### src/rtl/uart_fifo_fwft_if.sv
// uart_fifo_fwft_if: push/pop bus for the FWFT FIFO; error signals exist only with UART_FIFO_ERR_EN
interface uart_fifo_fwft_if #(
  parameter int DATA_WIDTH = 8,
  parameter int ADDR_WIDTH = 4
);
  logic                  wr_en;
  logic [DATA_WIDTH-1:0] din;
  logic                  rd_en;
  logic [DATA_WIDTH-1:0] dout;
  logic                  empty;
  logic                  full;
  logic                  almost_full;
  logic                  almost_empty;
  logic [ADDR_WIDTH:0]   count;
`ifdef UART_FIFO_ERR_EN
  logic                  err_clr;
  logic                  overflow;
  logic                  underflow;
  modport master (output wr_en, din, rd_en, err_clr,
                  input dout, empty, full, almost_full, almost_empty, count, overflow, underflow);
  modport slave (input wr_en, din, rd_en, err_clr,
                 output dout, empty, full, almost_full, almost_empty, count, overflow, underflow);
`else
  modport master (output wr_en, din, rd_en,
                  input dout, empty, full, almost_full, almost_empty, count);
  modport slave (input wr_en, din, rd_en,
                 output dout, empty, full, almost_full, almost_empty, count);
`endif
endinterface

### src/rtl/uart_fifo_fwft.sv
// uart_fifo_fwft: first-word-fall-through byte FIFO with count and thresholds; define UART_FIFO_ERR_EN for sticky overflow/underflow flags
module uart_fifo_fwft #(
  parameter int DATA_WIDTH = 8,
  parameter int ADDR_WIDTH = 4,
  parameter int AF_LEVEL   = (1 << ADDR_WIDTH) - 1,
  parameter int AE_LEVEL   = 1
) (
  input logic             clk,
  input logic             rst_n,
  uart_fifo_fwft_if.slave bus
);
  localparam int DEPTH = 1 << ADDR_WIDTH;
  logic [DATA_WIDTH-1:0] r_mem [DEPTH];
  logic [ADDR_WIDTH-1:0] r_wr_ptr;
  logic [ADDR_WIDTH-1:0] r_rd_ptr;
  logic [ADDR_WIDTH:0]   r_count;
  logic                  w_empty;
  logic                  w_full;
  logic                  w_push;
  logic                  w_pop;
  assign w_empty = r_count == '0;
  assign w_full  = r_count == (ADDR_WIDTH+1)'(DEPTH);
  assign w_push  = bus.wr_en && !w_full;
  assign w_pop   = bus.rd_en && !w_empty;
  // storage is never reset; writes are suppressed while reset is asserted
  always_ff @(posedge clk)
    if (rst_n && w_push) r_mem[r_wr_ptr] <= bus.din;
  // pointers wrap naturally; count tracks net push minus pop
  always_ff @(posedge clk)
    if (!rst_n) begin
      r_wr_ptr <= '0;
      r_rd_ptr <= '0;
      r_count  <= '0;
    end else begin
      if (w_push) r_wr_ptr <= r_wr_ptr + 1'b1;
      if (w_pop) r_rd_ptr <= r_rd_ptr + 1'b1;
      r_count <= r_count + (ADDR_WIDTH+1)'(w_push) - (ADDR_WIDTH+1)'(w_pop);
    end
  assign bus.dout         = r_mem[r_rd_ptr];
  assign bus.empty        = w_empty;
  assign bus.full         = w_full;
  assign bus.count        = r_count;
  assign bus.almost_full  = r_count >= (ADDR_WIDTH+1)'(AF_LEVEL);
  assign bus.almost_empty = r_count <= (ADDR_WIDTH+1)'(AE_LEVEL);
`ifdef UART_FIFO_ERR_EN
  logic r_overflow;
  logic r_underflow;
  // sticky error flags; a new error in the same cycle as err_clr keeps the flag set
  always_ff @(posedge clk)
    if (!rst_n) begin
      r_overflow  <= 1'b0;
      r_underflow <= 1'b0;
    end else begin
      r_overflow  <= (bus.wr_en && w_full) || (r_overflow && !bus.err_clr);
      r_underflow <= (bus.rd_en && w_empty) || (r_underflow && !bus.err_clr);
    end
  assign bus.overflow  = r_overflow;
  assign bus.underflow = r_underflow;
`endif
endmodule

### src/flat_wrapper.sv
// flat-port wrapper written by rule: the top's interface ports become plain ports
module uart_fifo_fwft_flat 
#(
  parameter int DATA_WIDTH = 8,
  parameter int ADDR_WIDTH = 4,
  parameter int AF_LEVEL   = (1 << ADDR_WIDTH) - 1,
  parameter int AE_LEVEL   = 1
)
  (clk, rst_n, bus_wr_en, bus_din, bus_rd_en, bus_dout, bus_empty, bus_full, bus_almost_full, bus_almost_empty, bus_count);
  uart_fifo_fwft_if #(.DATA_WIDTH(DATA_WIDTH), .ADDR_WIDTH(ADDR_WIDTH)) bus_i ();
  input logic clk;
  input logic rst_n;
  input wire logic [$bits(bus_i.wr_en)-1:0] bus_wr_en;
  input wire logic [$bits(bus_i.din)-1:0] bus_din;
  input wire logic [$bits(bus_i.rd_en)-1:0] bus_rd_en;
  output wire logic [$bits(bus_i.dout)-1:0] bus_dout;
  output wire logic [$bits(bus_i.empty)-1:0] bus_empty;
  output wire logic [$bits(bus_i.full)-1:0] bus_full;
  output wire logic [$bits(bus_i.almost_full)-1:0] bus_almost_full;
  output wire logic [$bits(bus_i.almost_empty)-1:0] bus_almost_empty;
  output wire logic [$bits(bus_i.count)-1:0] bus_count;
  assign bus_i.wr_en = bus_wr_en;
  assign bus_i.din = bus_din;
  assign bus_i.rd_en = bus_rd_en;
  assign bus_dout = bus_i.dout;
  assign bus_empty = bus_i.empty;
  assign bus_full = bus_i.full;
  assign bus_almost_full = bus_i.almost_full;
  assign bus_almost_empty = bus_i.almost_empty;
  assign bus_count = bus_i.count;
  uart_fifo_fwft #(.DATA_WIDTH(DATA_WIDTH), .ADDR_WIDTH(ADDR_WIDTH), .AF_LEVEL(AF_LEVEL), .AE_LEVEL(AE_LEVEL)) u_core (.clk(clk), .rst_n(rst_n), .bus(bus_i));
endmodule
### config.mk
export PLATFORM = asap7
export DESIGN_NAME = uart_fifo_fwft_flat
export DESIGN_NICKNAME = d
export VERILOG_FILES = /design/src/rtl/uart_fifo_fwft_if.sv /design/src/rtl/uart_fifo_fwft.sv /design/src/flat_wrapper.sv
export SDC_FILE = /design/constraint.sdc
export NUM_CORES = 1
export LEC_CHECK = 0
export BUFFER_PORTS_ARGS = -buffer_cell BUFx3_ASAP7_75t_R
export CORE_ASPECT_RATIO = 0.6
export CORE_MARGIN = 1
export CORE_UTILIZATION = 60
export CORNER = TC
export CTS_BUF_LIST = BUFx16f_ASAP7_75t_R
export DETAILED_ROUTE_END_ITERATION = 8
export HOLD_SLACK_MARGIN = 10.0
export PLACE_DENSITY = 0.87
export SLEW_MARGIN = 20
export SYNTH_ARGS = -nofsm -noshare
export SYNTH_HDL_FRONTEND = slang
export SYNTH_SLANG_ARGS = --single-unit
### constraint.sdc
# times in ps, capacitances in fF
create_clock -name clk -period 440 [get_ports clk]
set_input_delay 66 -clock clk [delete_from_list [all_inputs] [get_ports clk]]
set_output_delay 66 -clock clk [all_outputs]
set_load 0.5 [all_outputs]
* After elaboration in Yosys (flattened, before gate mapping)
Memory sizes are Yosys's and may differ from the RTL's. A register that Yosys moved wholly into a read port is not among the register bits.
Cells that the tools add are included.
** Operators by class
- Magnitude comparators :: 2
- Muxes and demuxes :: 4
- Reductions and logical operators :: 6
- Equality and inequality tests :: 1
- $add $sub $neg :: 4
** Operator list (number)
- $add 4x1->4 const B :: 2
- $mux 4 :: 2
- $add 5x1->5 :: 1
- $eq 5x5->1 const B :: 1
- $ge 5x4->1 const B :: 1
- $le 5x1->1 const B :: 1
- $logic_not 5->1 :: 1
- $sub 5x1->5 :: 1
- $logic_and 1x1->1 :: 3
- $logic_not 1->1 :: 2
- $mux 1 :: 2
** Storage, ports and cells
- Register bits :: 13
- Bits in writable memories :: 128
- Memories :: 1
- Output and inout port bits :: 17
** Memory list
- u_core.r_mem :: words 16, width 8, read ports 1, clocked after memory_dff 1, write ports 1, RTL line uart_fifo_fwft.sv:13 : logic [DATA_WIDTH-1:0] r_mem [DEPTH];

* Logic depth before layout (Yosys ltp)
Gate-level depths: netlist of run 1.
- Depth after elaboration :: 6
- Mapped depth :: 10
- Gate-level depth less buffers :: 9

* Worst setup path before layout of run 1
OpenSTA, ideal clock, no wires.
- Path type :: register to register
- From :: reg u_core.r_count[2], in the netlist u_core.bus.count[2]
- To :: reg u_core.r_count[4], in the netlist u_core.bus.count[4]
- Library setup time :: 17.3 ps
- Arrival time :: 358.6 ps
- Cell stages (with the launch flop) :: 11
- Data required time :: 422.7 ps
- Buffers on the path :: 2
- Slack :: 64.1 ps
- Path through :: DFFHQNx1 -> BUFx4f -> AND4x2 -> AO21x1 -> BUFx2 -> OR2x2 -> FAx1 -> OA31x2 -> AO21x1 -> XNOR2x2 -> AND2x2
** On the way
- Longest elaborated chain between the ends :: 5
- Elaborated cells on any way between the ends :: 8
- Classes of those cells :: 2 x add/sub; 1 x eq/ne; 5 x reduce/logical
** RTL lines
- start, declared :: RTL line uart_fifo_fwft.sv:16 : logic [ADDR_WIDTH:0] r_count;
- start signal, assigned :: RTL line uart_fifo_fwft.sv:37 : r_count <= r_count + (ADDR_WIDTH+1)'(w_push) - (ADDR_WIDTH+1)'(w_pop);
- $eq 5x5->1 :: RTL line uart_fifo_fwft.sv:22 : assign w_full = r_count == (ADDR_WIDTH+1)'(DEPTH);
- $logic_not 1->1 :: RTL line uart_fifo_fwft.sv:23 : assign w_push = bus.wr_en && !w_full;
- $logic_and 1x1->1 :: RTL line uart_fifo_fwft.sv:23
- $add 5x1->5 :: RTL line uart_fifo_fwft.sv:37
- $sub 5x1->5 * :: RTL line uart_fifo_fwft.sv:37
Mark *: on every way between the ends. The rest lies on a longest branch, timed or not.
A chain may end at the register's enable or synchronous reset.

==> results.md, run 1 <==
* Fmax at around 2300 MHz
* Starting Density at 0.608
* DP HPWL at between 1.5 and 2 mm
* Post-synth ARST share at 0
* M4 wire length at ~400 um
* Clock sink total at around 150
* M2 Wirelength at ~860 um
* Slew margin rel. at 0.429
* Hold Vio Cnt, Final at 0
* I/O Buffers at 28
* Hold crit path type: input port to register
* N_diodes at 0
* Total grt overflow at 0
* Worst-Margin Slew at around 180 ps
* Vias at 7628
* DRT Pass-1 Iters at 4
* Die extent in y at about 12 um
* Core area at roughly 170 um^2
* Syn Area/Cell at 0.122 um^2
* Pwr/cell area at 13500 mW/mm^2
* WL M3 at approximately 990 um
* #FFs+latches synth at about 150
* Max-Cap Viols at 0
* Leakage at 107 nW
* CP required at 374 ps
* First-pass GRT wire length at around 3.5 mm
* Min Tclk post-route at 437 ps
* P&R area growth vs syn at 8.20%
* H-tree lvl count at 4
* CTS Root Cell: BUFx16f
* # IOs at 29
* Crit path max fanout at ~90
* Post-Place Cells at approximately 890
* Hold buffers post-CTS at 0
* Distinct cell type count of the synthesized netlist at 33
* Setup crit start kind: register
* Ranking of synthesized cells by area: DFFHQNx1 (41%), AO21x1 (8.5%), AND3x1 (8.1%)
* Share of cells above drive strength 1 at 0.260
* Register area share after synthesis at 0.415
* Clock transition at the registers of the reported paths at about 13 ps
* Top-count cell post-synth: DFFHQNx1
* Vias in the first global route at roughly 6600
* Worst VDD drop at around 5.3 mV
* DRC at 0
* Top FF cell, synth: DFFHQNx1
* Final net count at roughly 850
* Synth cell count leaders: DFFHQNx1 (145), INVx1 (129), AO21x1 (99)
* Row count at 37
* DR iter-0 viols at between 300 and 400
* CP Class: register to output port
* ANT nets after route at 0
* GRT Total Usage at 0.120
* Largest net degree at the start of global routing at 90
* Final GP Congestion at 0.627
* Clock latency on the worst-skew pair at roughly 60 ps
* TritonCTS Buffers at 17
* Post-Synthesis Cells at around 840
* Critical path arrival at approximately 370 ps
* Die ar. at approximately 230 um^2
* Via-per-instance ratio at 8.26
* Wire length per cell at ~2.5 um
* Die width at 18.8 um
* RSZ-0062 raised after global routing: no
* Clk_skew at 8.54 ps
* Final Cycle Share at 0.993
* Max-slew violations at 0
* Max Root-Sink Buffers at 2
* Status: complete, no violations
* TNS Setup at 0 ps
* Setup Fix Bufs, Post-CTS at 0
* Ys Warns at 1
* Synth area leader: DFFHQNx1
* Post-Syn Area at roughly 100 um^2
* Final std cells w/o fill at roughly 920
* CTS tree: done
* Top-area cell type share of the netlist area at 0.415
* Routed WL at about 2.3 mm
* Post-cts resize count at 0
* # setup viols final at 0
* Syn_nets at 851
* CP Capture Type: output port
[area by class of cell]
| type | count | area, um^2 |
|---|---|---|
| Clock inverter | 13 | 1.02 |
| Tap cell | 74 | 2.16 |
| Timing Repair Buffer | 39 | 3.59 |
| Multi-Input combinational cell | 503 | 49.4 |
| Sequential cell | 145 | 42.3 |
| Inverter | 130 | 5.70 |
| Clock buffer | 19 | 6.09 |
| Fill cell | 779 | 57.5 |
[final timing paths]
path,startpoint,to,slack [ps],cells after the start
hold reg to reg,u_core.r_mem[2][7],u_core.r_mem[2][7],66,2
setup reg to reg,u_core.bus.count[2],u_core.r_mem[5][6],79,5
hold / removal,rst_n,u_core.r_wr_ptr[2],38,2
setup / recovery,register,bus_dout[3],3,5
[stage by stage]
stage	hold WS [ps]	power [W]	setup slack, ps	instance area (um^2)	util
6_report	38.2	0.00149	3.22	110	0.657
5_1_grt	40.1	0.00152	20.0	110	0.657
4_1_cts	38.0	0.00148	40.9	110	0.657
3_5_place_dp	65.0	0.000997	79.4	103	0.615
3_3_place_gp	64.9	0.000996	88.5	103	0.615
2_1_floorplan	63.6	0.000916	64.1	102	-
[cell families (layout without fill, tap and decap cells)]
| group | Yosys count | after routing | share of synthesized area |
|---|---|---|---|
| flip-flops | 145 | 145 | 0.415 |
| buffers and inverters | 190 | 201 | 0.100 |
| XOR/XNOR | 6 | 6 | 0.00944 |
| AND/OR/NAND/NOR | 261 | 261 | 0.229 |
| AO/OA/AOI/OAI | 235 | 235 | 0.244 |
| adder cells (fa/ha/maj) | 1 | 1 | 0.00200 |
[power breakdown]
part | internal, W | switching, W
registers | 0.000505 | 0.0000461
clock network | 0.000306 | 0.000185
logic | 0.000233 | 0.000213
total | 0.00104 | 0.000444
[per-layer routing]
metal  up-vias  GRT usage  part of all wire
M1        2842          -                 -
M2        3995      0.308              0.38
M3         742      0.209              0.43
M4          49     0.0506              0.18
M5           0     0.0226             0.014
M6           0          0                 0
M7           -          0                 0
[sequential cells by signal (all words and copies together) (netlist names), named ones only]
name and flops:
u_core.r_mem 128, u_core.bus.count 5, u_core.r_rd_ptr 4, u_core.r_wr_ptr 4
[worst max-delay path, cell delays in order (launching register included)]
cell and delay, ps:
DFFHQNx3 70, BUFx10 38, OA211x2 71, OA33x2 39
AND2x2 22, BUFx3 16
[layout by cell type (no fill, tap or decap), types with 6 or more instances in the layout]
cell type | netlist | routed
OA21x2 | 33 | 33
BUFx3 | 8 | 37
OA211x2 | 65 | 65
OA33x2 | 16 | 16
DFFHQNx1 | 145 | 144
INVx1 | 129 | 131
AOI21x1 | 11 | 11
AND2x2 | 23 | 23
NOR2x1 | 7 | 7
OR3x1 | 27 | 27
NAND2x1 | 91 | 91
BUFx16f | 0 | 19
AO21x1 | 99 | 99
AND3x1 | 94 | 94
AND5x1 | 6 | 6
Power figures use the tool's default switching activity.
==> run 2: changes to the inputs <==
==> constraint.sdc (replaced) <==
# times in ps, capacitances in fF
create_clock -name clk -period 440 [get_ports clk]
set_input_delay 88 -clock clk [delete_from_list [all_inputs] [get_ports clk]]
set_output_delay 88 -clock clk [all_outputs]
set_load 0.5 [all_outputs]
==> run 2 against run 1 <==
Critical path type unchanged. The flow now finishes with violations (setup timing). Combinational power hardly changed. Core utilization increased by 0.63 points. Clock power increased by 7.9%. Register-to-register slack worse by 16 ps. Flip-flop and latch count unchanged.
==> results.md, run 2 (synthesized netlist as in run 1, its figures left out) <==
* Worst-Margin Slew at 174 ps (was 183 ps)
* Final Cycle Share at 1.00 (was 0.993)
* Routed WL at 2.29 mm (about the same)
* CP cell instances: BUFx6f, OA211x2, OA33x2, AND2x2, BUFx3 (was BUFx10, OA211x2, OA33x2, AND2x2, BUFx3)
* Leakage at 108 nW (was 107 nW)
* Clock transition at the registers of the reported paths at 14 ps (was 13 ps)
* P&R area growth vs syn at 9.24% (was 8.20%)
* Post-cts resize count at 0 (unchanged)
* Die extent in y at 12.1 um (unchanged)
* Clock sink total at 145 (unchanged)
* Max-Cap Viols at 0 (unchanged)
* Max-slew violations at 0 (unchanged)
* Final GP Congestion at 0.612 (was 0.627)
* Critical path's top delay family: compound AO/OA/AOI/OAI gates (unchanged)
* CP Capture Type: output port (unchanged)
* M4 wire length at 429 um (was 409 um)
* CP Class: register to output port (unchanged)
* Clk_skew at 12.1 ps (was 8.54 ps)
* Largest Register: u_core.r_mem (unchanged)
* Cell area after layout at 111 um^2 (was 110 um^2)
* Cell Area, Placed at 103 um^2 (about the same)
* Max Root-Sink Buffers at 2 (unchanged)
* Setup Fix Bufs, Post-CTS at 0 (unchanged)
* CTS tree: done (unchanged)
* Hold crit path type: input port to register (unchanged)
* Starting Density at 0.608 (unchanged)
* # IOs at 29 (unchanged)
* CP required at 352 ps (was 374 ps)
* WL M3 at 966 um (was 986 um)
* Fmax at 2270 MHz (was 2290 MHz)
* PnR worst setup slack at -0.0906 ps (was 3.22 ps)
* First-pass GRT wire length at 3.52 mm (was 3.47 mm)
* CTS Root Cell: BUFx16f (unchanged)
* ANT nets after route at 0 (unchanged)
* Failing checks: setup timing
* Die ar. at 228 um^2 (unchanged)
* Row count at 37 (unchanged)
* Final net count at 848 (was 849)
* Max reg flops at 128 (unchanged)
* DP HPWL at 1.53 mm (was 1.51 mm)
* DR iter-0 viols at 296 (was 378)
* Status: finished, violations left (was complete, no violations)
* Final std cells w/o fill at 922 (was 923)
* GRT Total Usage at 0.123 (was 0.120)
* Die width at 18.8 um (unchanged)
* Sw Pwr at 0.000463 W (was 0.000444 W)
* DRC at 0 (unchanged)
* N_diodes at 0 (unchanged)
* Commonest non-fill, non-tap cell in the layout: DFFHQNx1 (unchanged)
* Setup crit start kind: register (unchanged)
* Post-Place Cells at 890 (was 891)
* Critical path arrival at 352 ps (was 371 ps)
* I/O Buffers at 28 (unchanged)
* Share of cells above drive strength 1 at 0.262 (was 0.260)
* Crit path buffers/inverters at 2 (unchanged)
* H-tree lvl count at 4 (unchanged)
* Min Tclk post-route at 440 ps (was 437 ps)
* Pwr/cell area at 13700 mW/mm^2 (was 13500 mW/mm^2)
* Switching Share at 0.303 (was 0.298)
* Vias at 7741 (was 7628)
* Largest net degree at the start of global routing at 61 (was 90)
* Wire length per cell at 2.49 um (was 2.48 um)
* Most frequent cells in the layout: DFFHQNx1 (144), INVx1 (129), AO21x1 (99) (was DFFHQNx1 (144), INVx1 (131), AO21x1 (99))
* Seq pwr share at 0.362 (was 0.370)
* Slew margin rel. at 0.456 (was 0.429)
* Core area at 168 um^2 (unchanged)
* Worst VDD drop at 5.88 mV (was 5.33 mV)
* Total grt overflow at 0 (unchanged)
* Gate power share at 0.291 (was 0.299)
* Via-per-instance ratio at 8.40 (was 8.26)
* RSZ-0062 raised after global routing: no (unchanged)
* P_int at 0.00106 W (was 0.00104 W)
* Clock latency on the worst-skew pair at 64 ps (was 62 ps)
* Vias in the first global route at 6660 (was 6592)
* Biggest cell delay along the critical path at 73 ps (was 71 ps)
* TritonCTS Buffers at 17 (unchanged)
* Crit path max fanout at 60 (was 89)
* Hold Vio Cnt, Final at 0 (unchanged)
* Clock power frac at 0.347 (was 0.330)
* TNS Setup at -0.0906 ps (was 0 ps)
* # setup viols final at 1 (was 0)
* Fillcell total at 733 (was 779)
* Hold buffers post-CTS at 0 (unchanged)
* Crit path max-delay cell type: DFFHQNx3 (was OA211x2)
* DRT Pass-1 Iters at 5 (was 4)
* M2 Wirelength at 859 um (was 860 um)
## run 2: cell count changes in the layout (fill, tap and decap cells not counted), sizes merged
cell	change
CKINVDC	+3
INV	-4
## run 2: area by class of cell
cell class | count | area (um^2) | area share
Inverter | 130 | 5.70 | 0.0512
Timing Repair Buffer | 38 | 3.44 | 0.0309
Sequential cell | 145 | 42.3 | 0.380
Multi-Input combinational cell | 503 | 49.4 | 0.444
Clock inverter | 12 | 1.91 | 0.0172
Tap cell | 74 | 2.16 | 0.0194
Clock buffer | 20 | 6.42 | 0.0576
## run 2: final timing paths
| kind | from | endpoint | slack [ps] | depth (start not counted) |
|---|---|---|---|---|
| setup / recovery | register | bus_dout[1] | -0.09 | 5 |
| hold / removal | rst_n | u_core.r_wr_ptr[2] | 59 | 2 |
| setup reg to reg | u_core.bus.count[2] | u_core.r_mem[7][6] | 63 | 5 |
| hold reg to reg | u_core.r_mem[2][5] | u_core.r_mem[2][5] | 66 | 2 |
## run 2: routing by layer
metal  GRT usage  share of wire  up-vias
M4        0.0591           0.19       63
M6             0              0        0
M2         0.315           0.37     4063
M5        0.0211          0.016        0
M7             0              0        -
M1             -              -     2840
M3         0.211           0.42      775
## run 2: power groups by stage
stage	Clock (W)	Sequential, W	Combinational (W)
after floorplan	0	0.000547	0.000368
after global placement	0	0.000562	0.000435
after detailed placement	0	0.000562	0.000435
after CTS	0.000529	0.000552	0.000438
after global routing	0.000543	0.000555	0.000459
final	0.000530	0.000552	0.000444
## run 2: stage by stage
stage | total power (W) | hold slack (ps) | setup WS, ps | utilization
detailed placement | 0.000998 | 65.0 | 80.2 | 0.614
global route | 0.00156 | 60.9 | 1.50 | 0.664
global placement | 0.000996 | 64.9 | 85.5 | 0.614
floorplan | 0.000916 | 63.6 | 64.1 | -
finish | 0.00153 | 58.7 | -0.0906 | 0.664
CTS | 0.00152 | 61.0 | 16.4 | 0.664
==> run 3: changes to the inputs <==
==> constraint.sdc (replaced) <==
# times in ps, capacitances in fF
create_clock -name clk -period 500 [get_ports clk]
set_input_delay 100 -clock clk [delete_from_list [all_inputs] [get_ports clk]]
set_output_delay 100 -clock clk [all_outputs]
set_load 0.5 [all_outputs]
==> run 3 against run 2 <==
The flow now finishes without violations. Combinational power fell by 12%. Flip-flop and latch count did not move. Via count fell by 1.9%. Global-route usage rose by 0.11 points. Critical path depth did not move. Core utilization rose by 0.052 points. Non-clock buffer count rose by 1. Clock skew fell by 3.6 ps. Sequential power fell by 12%. Sequential share of layout area barely moved. Clock-buffer cell count fell by 2. Critical path type unchanged.
==> results.md, run 3 (synthesized netlist as in run 1, its figures left out) <==
* Hold crit path type: register to register (was input port to register)
* Post-cts resize count at 0 (unchanged)
* Status: complete, no violations (was finished, violations left)
* Final Util at 0.664 (about the same)
* Fillcell total at 761 (was 733)
* Slew margin rel. at 0.376 (was 0.456)
* Core area at 168 um^2 (unchanged)
* Biggest cell delay along the critical path at 69 ps (was 73 ps)
* Post-Place Cells at 891 (was 890)
* DRT Pass-1 Iters at 4 (was 5)
* TNS Setup at 0 ps (was -0.0906 ps)
* Final std cells w/o fill at 923 (was 922)
* WL M3 at 974 um (was 966 um)
* Via-per-instance ratio at 8.23 (was 8.40)
* PnR worst setup slack at 24.9 ps (was -0.0906 ps)
* R2R Path Start: u_core.bus.count[2] (unchanged)
* Crit path max fanout at 128 (was 60)
* CP required at 400 ps (was 352 ps)
* Largest net degree at the start of global routing at 129 (was 61)
* Hold endpoint: u_core.r_mem[11][5] (was u_core.r_wr_ptr[2])
* Critical path arrival at 375 ps (was 352 ps)
* P&R area growth vs syn at 9.33% (was 9.24%)
* Die width at 18.8 um (unchanged)
* Max reg flops at 128 (unchanged)
* # IOs at 29 (unchanged)
* Final net count at 849 (was 848)
* Flop2flop setup slack at 108 ps (was 63 ps)
* Vias in the first global route at 6607 (was 6660)
* Min Tclk post-route at ~480 ps
* Pwr/cell area at 11900 mW/mm^2 (was 13700 mW/mm^2)
* Hold buffers post-CTS at 0 (unchanged)
* Share of cells above drive strength 1 at 0.263 (was 0.262)
* Most frequent cells in the layout: DFFHQNx1 (144), INVx1 (129), AO21x1 (99) (unchanged)
* DR iter-0 viols at 324 (was 296)
* M2 Wirelength at 862 um (was 859 um)
* DP HPWL at 1.56 mm (was 1.53 mm)
* First-pass GRT wire length at 3.55 mm (was 3.52 mm)
* Placement Setup Slack at 120 ps (was 80.2 ps)
* Crit path max-delay cell type: OA211x2 (was DFFHQNx3)
* Fmax at between 2000 and 2500 MHz
* Total grt overflow at 0 (unchanged)
* R2R cell count at 4 (was 5)
* # setup viols final at 0 (was 1)
* Hold Vio Cnt, Final at 0 (unchanged)
* Setup Fix Bufs, Post-CTS at 0 (unchanged)
* Commonest non-fill, non-tap cell in the layout: DFFHQNx1 (unchanged)
* Max Root-Sink Buffers at 2 (unchanged)
* Clock sink total at 145 (unchanged)
* Final Cycle Share at 0.950
* Worst hold stages at 2 (unchanged)
* DRC at 0 (unchanged)
* M4 wire length at 449 um (was 429 um)
* Worst-Margin Slew at 200 ps (was 174 ps)
* H-tree lvl count at 4 (unchanged)
* Leakage at 107 nW (was 108 nW)
* Routed WL at 2.32 mm (was 2.29 mm)
* RSZ-0062 raised after global routing: no (unchanged)
* Largest Register: u_core.r_mem (unchanged)
* Max-slew violations at 0 (unchanged)
* Setup crit start kind: register (unchanged)
* Max-Cap Viols at 0 (unchanged)
* Row count at 37 (unchanged)
* Starting Density at 0.608 (unchanged)
* Vias at 7594 (was 7741)
* CTS tree: done (unchanged)
* Clock transition at the registers of the reported paths at 14 ps (about the same)
* Die ar. at 228 um^2 (unchanged)
* CP cell instances: BUFx10, OA211x2, OA33x2, AND2x2, BUFx3 (was BUFx6f, OA211x2, OA33x2, AND2x2, BUFx3)
* CP Class: register to output port (unchanged)
* Clk_skew at 8.55 ps (was 12.1 ps)
* CP Capture Type: output port (unchanged)
* TritonCTS Buffers at 17 (unchanged)
* Wire length per cell at 2.52 um (was 2.49 um)
* N_diodes at 0 (unchanged)
* Crit path buffers/inverters at 2 (unchanged)
* Worst VDD drop at 5.15 mV (was 5.88 mV)
* CTS Root Cell: BUFx16f (unchanged)
* Critical path's top delay family: compound AO/OA/AOI/OAI gates (unchanged)
* GRT Total Usage at 0.124 (was 0.123)
* Final GP Congestion at 0.588 (was 0.612)
* Min-delay src: u_core.r_mem[11][5] (was rst_n)
* Clock latency on the worst-skew pair at 62 ps (was 64 ps)
* Worst reg2reg endpoint: u_core.r_mem[12][0] (was u_core.r_mem[7][6])
* ANT nets after route at 0 (unchanged)
* I/O Buffers at 28 (unchanged)
* Die extent in y at 12.1 um (unchanged)
[run 3: worst reg2reg max path, stage delays in order, from the launching register on]
cell	delay, ps
DFFHQNx1	84
AND4x2	62
AOI211x1	96
NAND2x1	96
AO21x1	36
[run 3: layout make-up]
cell class	count	area, um^2	area share
flip-flops and latches	145	42.3	0.380
multi-input cells	503	49.4	0.443
repair buffers	39	3.59	0.0322
clock inverters	14	2.49	0.0224
inverters	130	5.70	0.0512
well taps	74	2.16	0.0194
clock buffers	18	5.77	0.0518
[run 3: metrics by stage]
stage          total power, W  area (um^2)  hold slack (ps)
6_report              0.00132          111             65.7
5_1_grt               0.00135          111             67.4
4_1_cts               0.00132          111             65.5
3_5_place_dp         0.000882          103             65.0
3_3_place_gp         0.000878          103             64.8
2_1_floorplan        0.000806          102             63.6
[run 3: worst max-delay path by stage]
stage | startpoint | endpoint | slack, ps | cells after the start
final | register | bus_dout[1] | 25 | 5
after global routing | register | bus_dout[1] | 27 | 5
after CTS | register | bus_dout[1] | 54 | 6
after detailed placement | register | bus_dout[1] | 120 | 6
after global placement | register | bus_dout[0] | 122 | 5
after floorplan | u_core.bus.count[2] | u_core.bus.count[4] | 124 | 10
[run 3: per-layer routing]
layer	global-route usage	up-vias	share of wire
M5	0.0195	2	0.014
M1	-	2843	-
M4	0.0533	52	0.19
M7	0	-	0
M6	0	0	0.0013
M2	0.326	3990	0.37
M3	0.212	707	0.42
[run 3: power breakdown]
part / total [W] / internal [W] / switching [W]
clock: 0.000441 / 0.000263 / 0.000178
sequential: 0.000488 / 0.000444 / 0.0000439
combinational: 0.000392 / 0.000208 / 0.000184
total: 0.00132 / 0.000914 / 0.000406
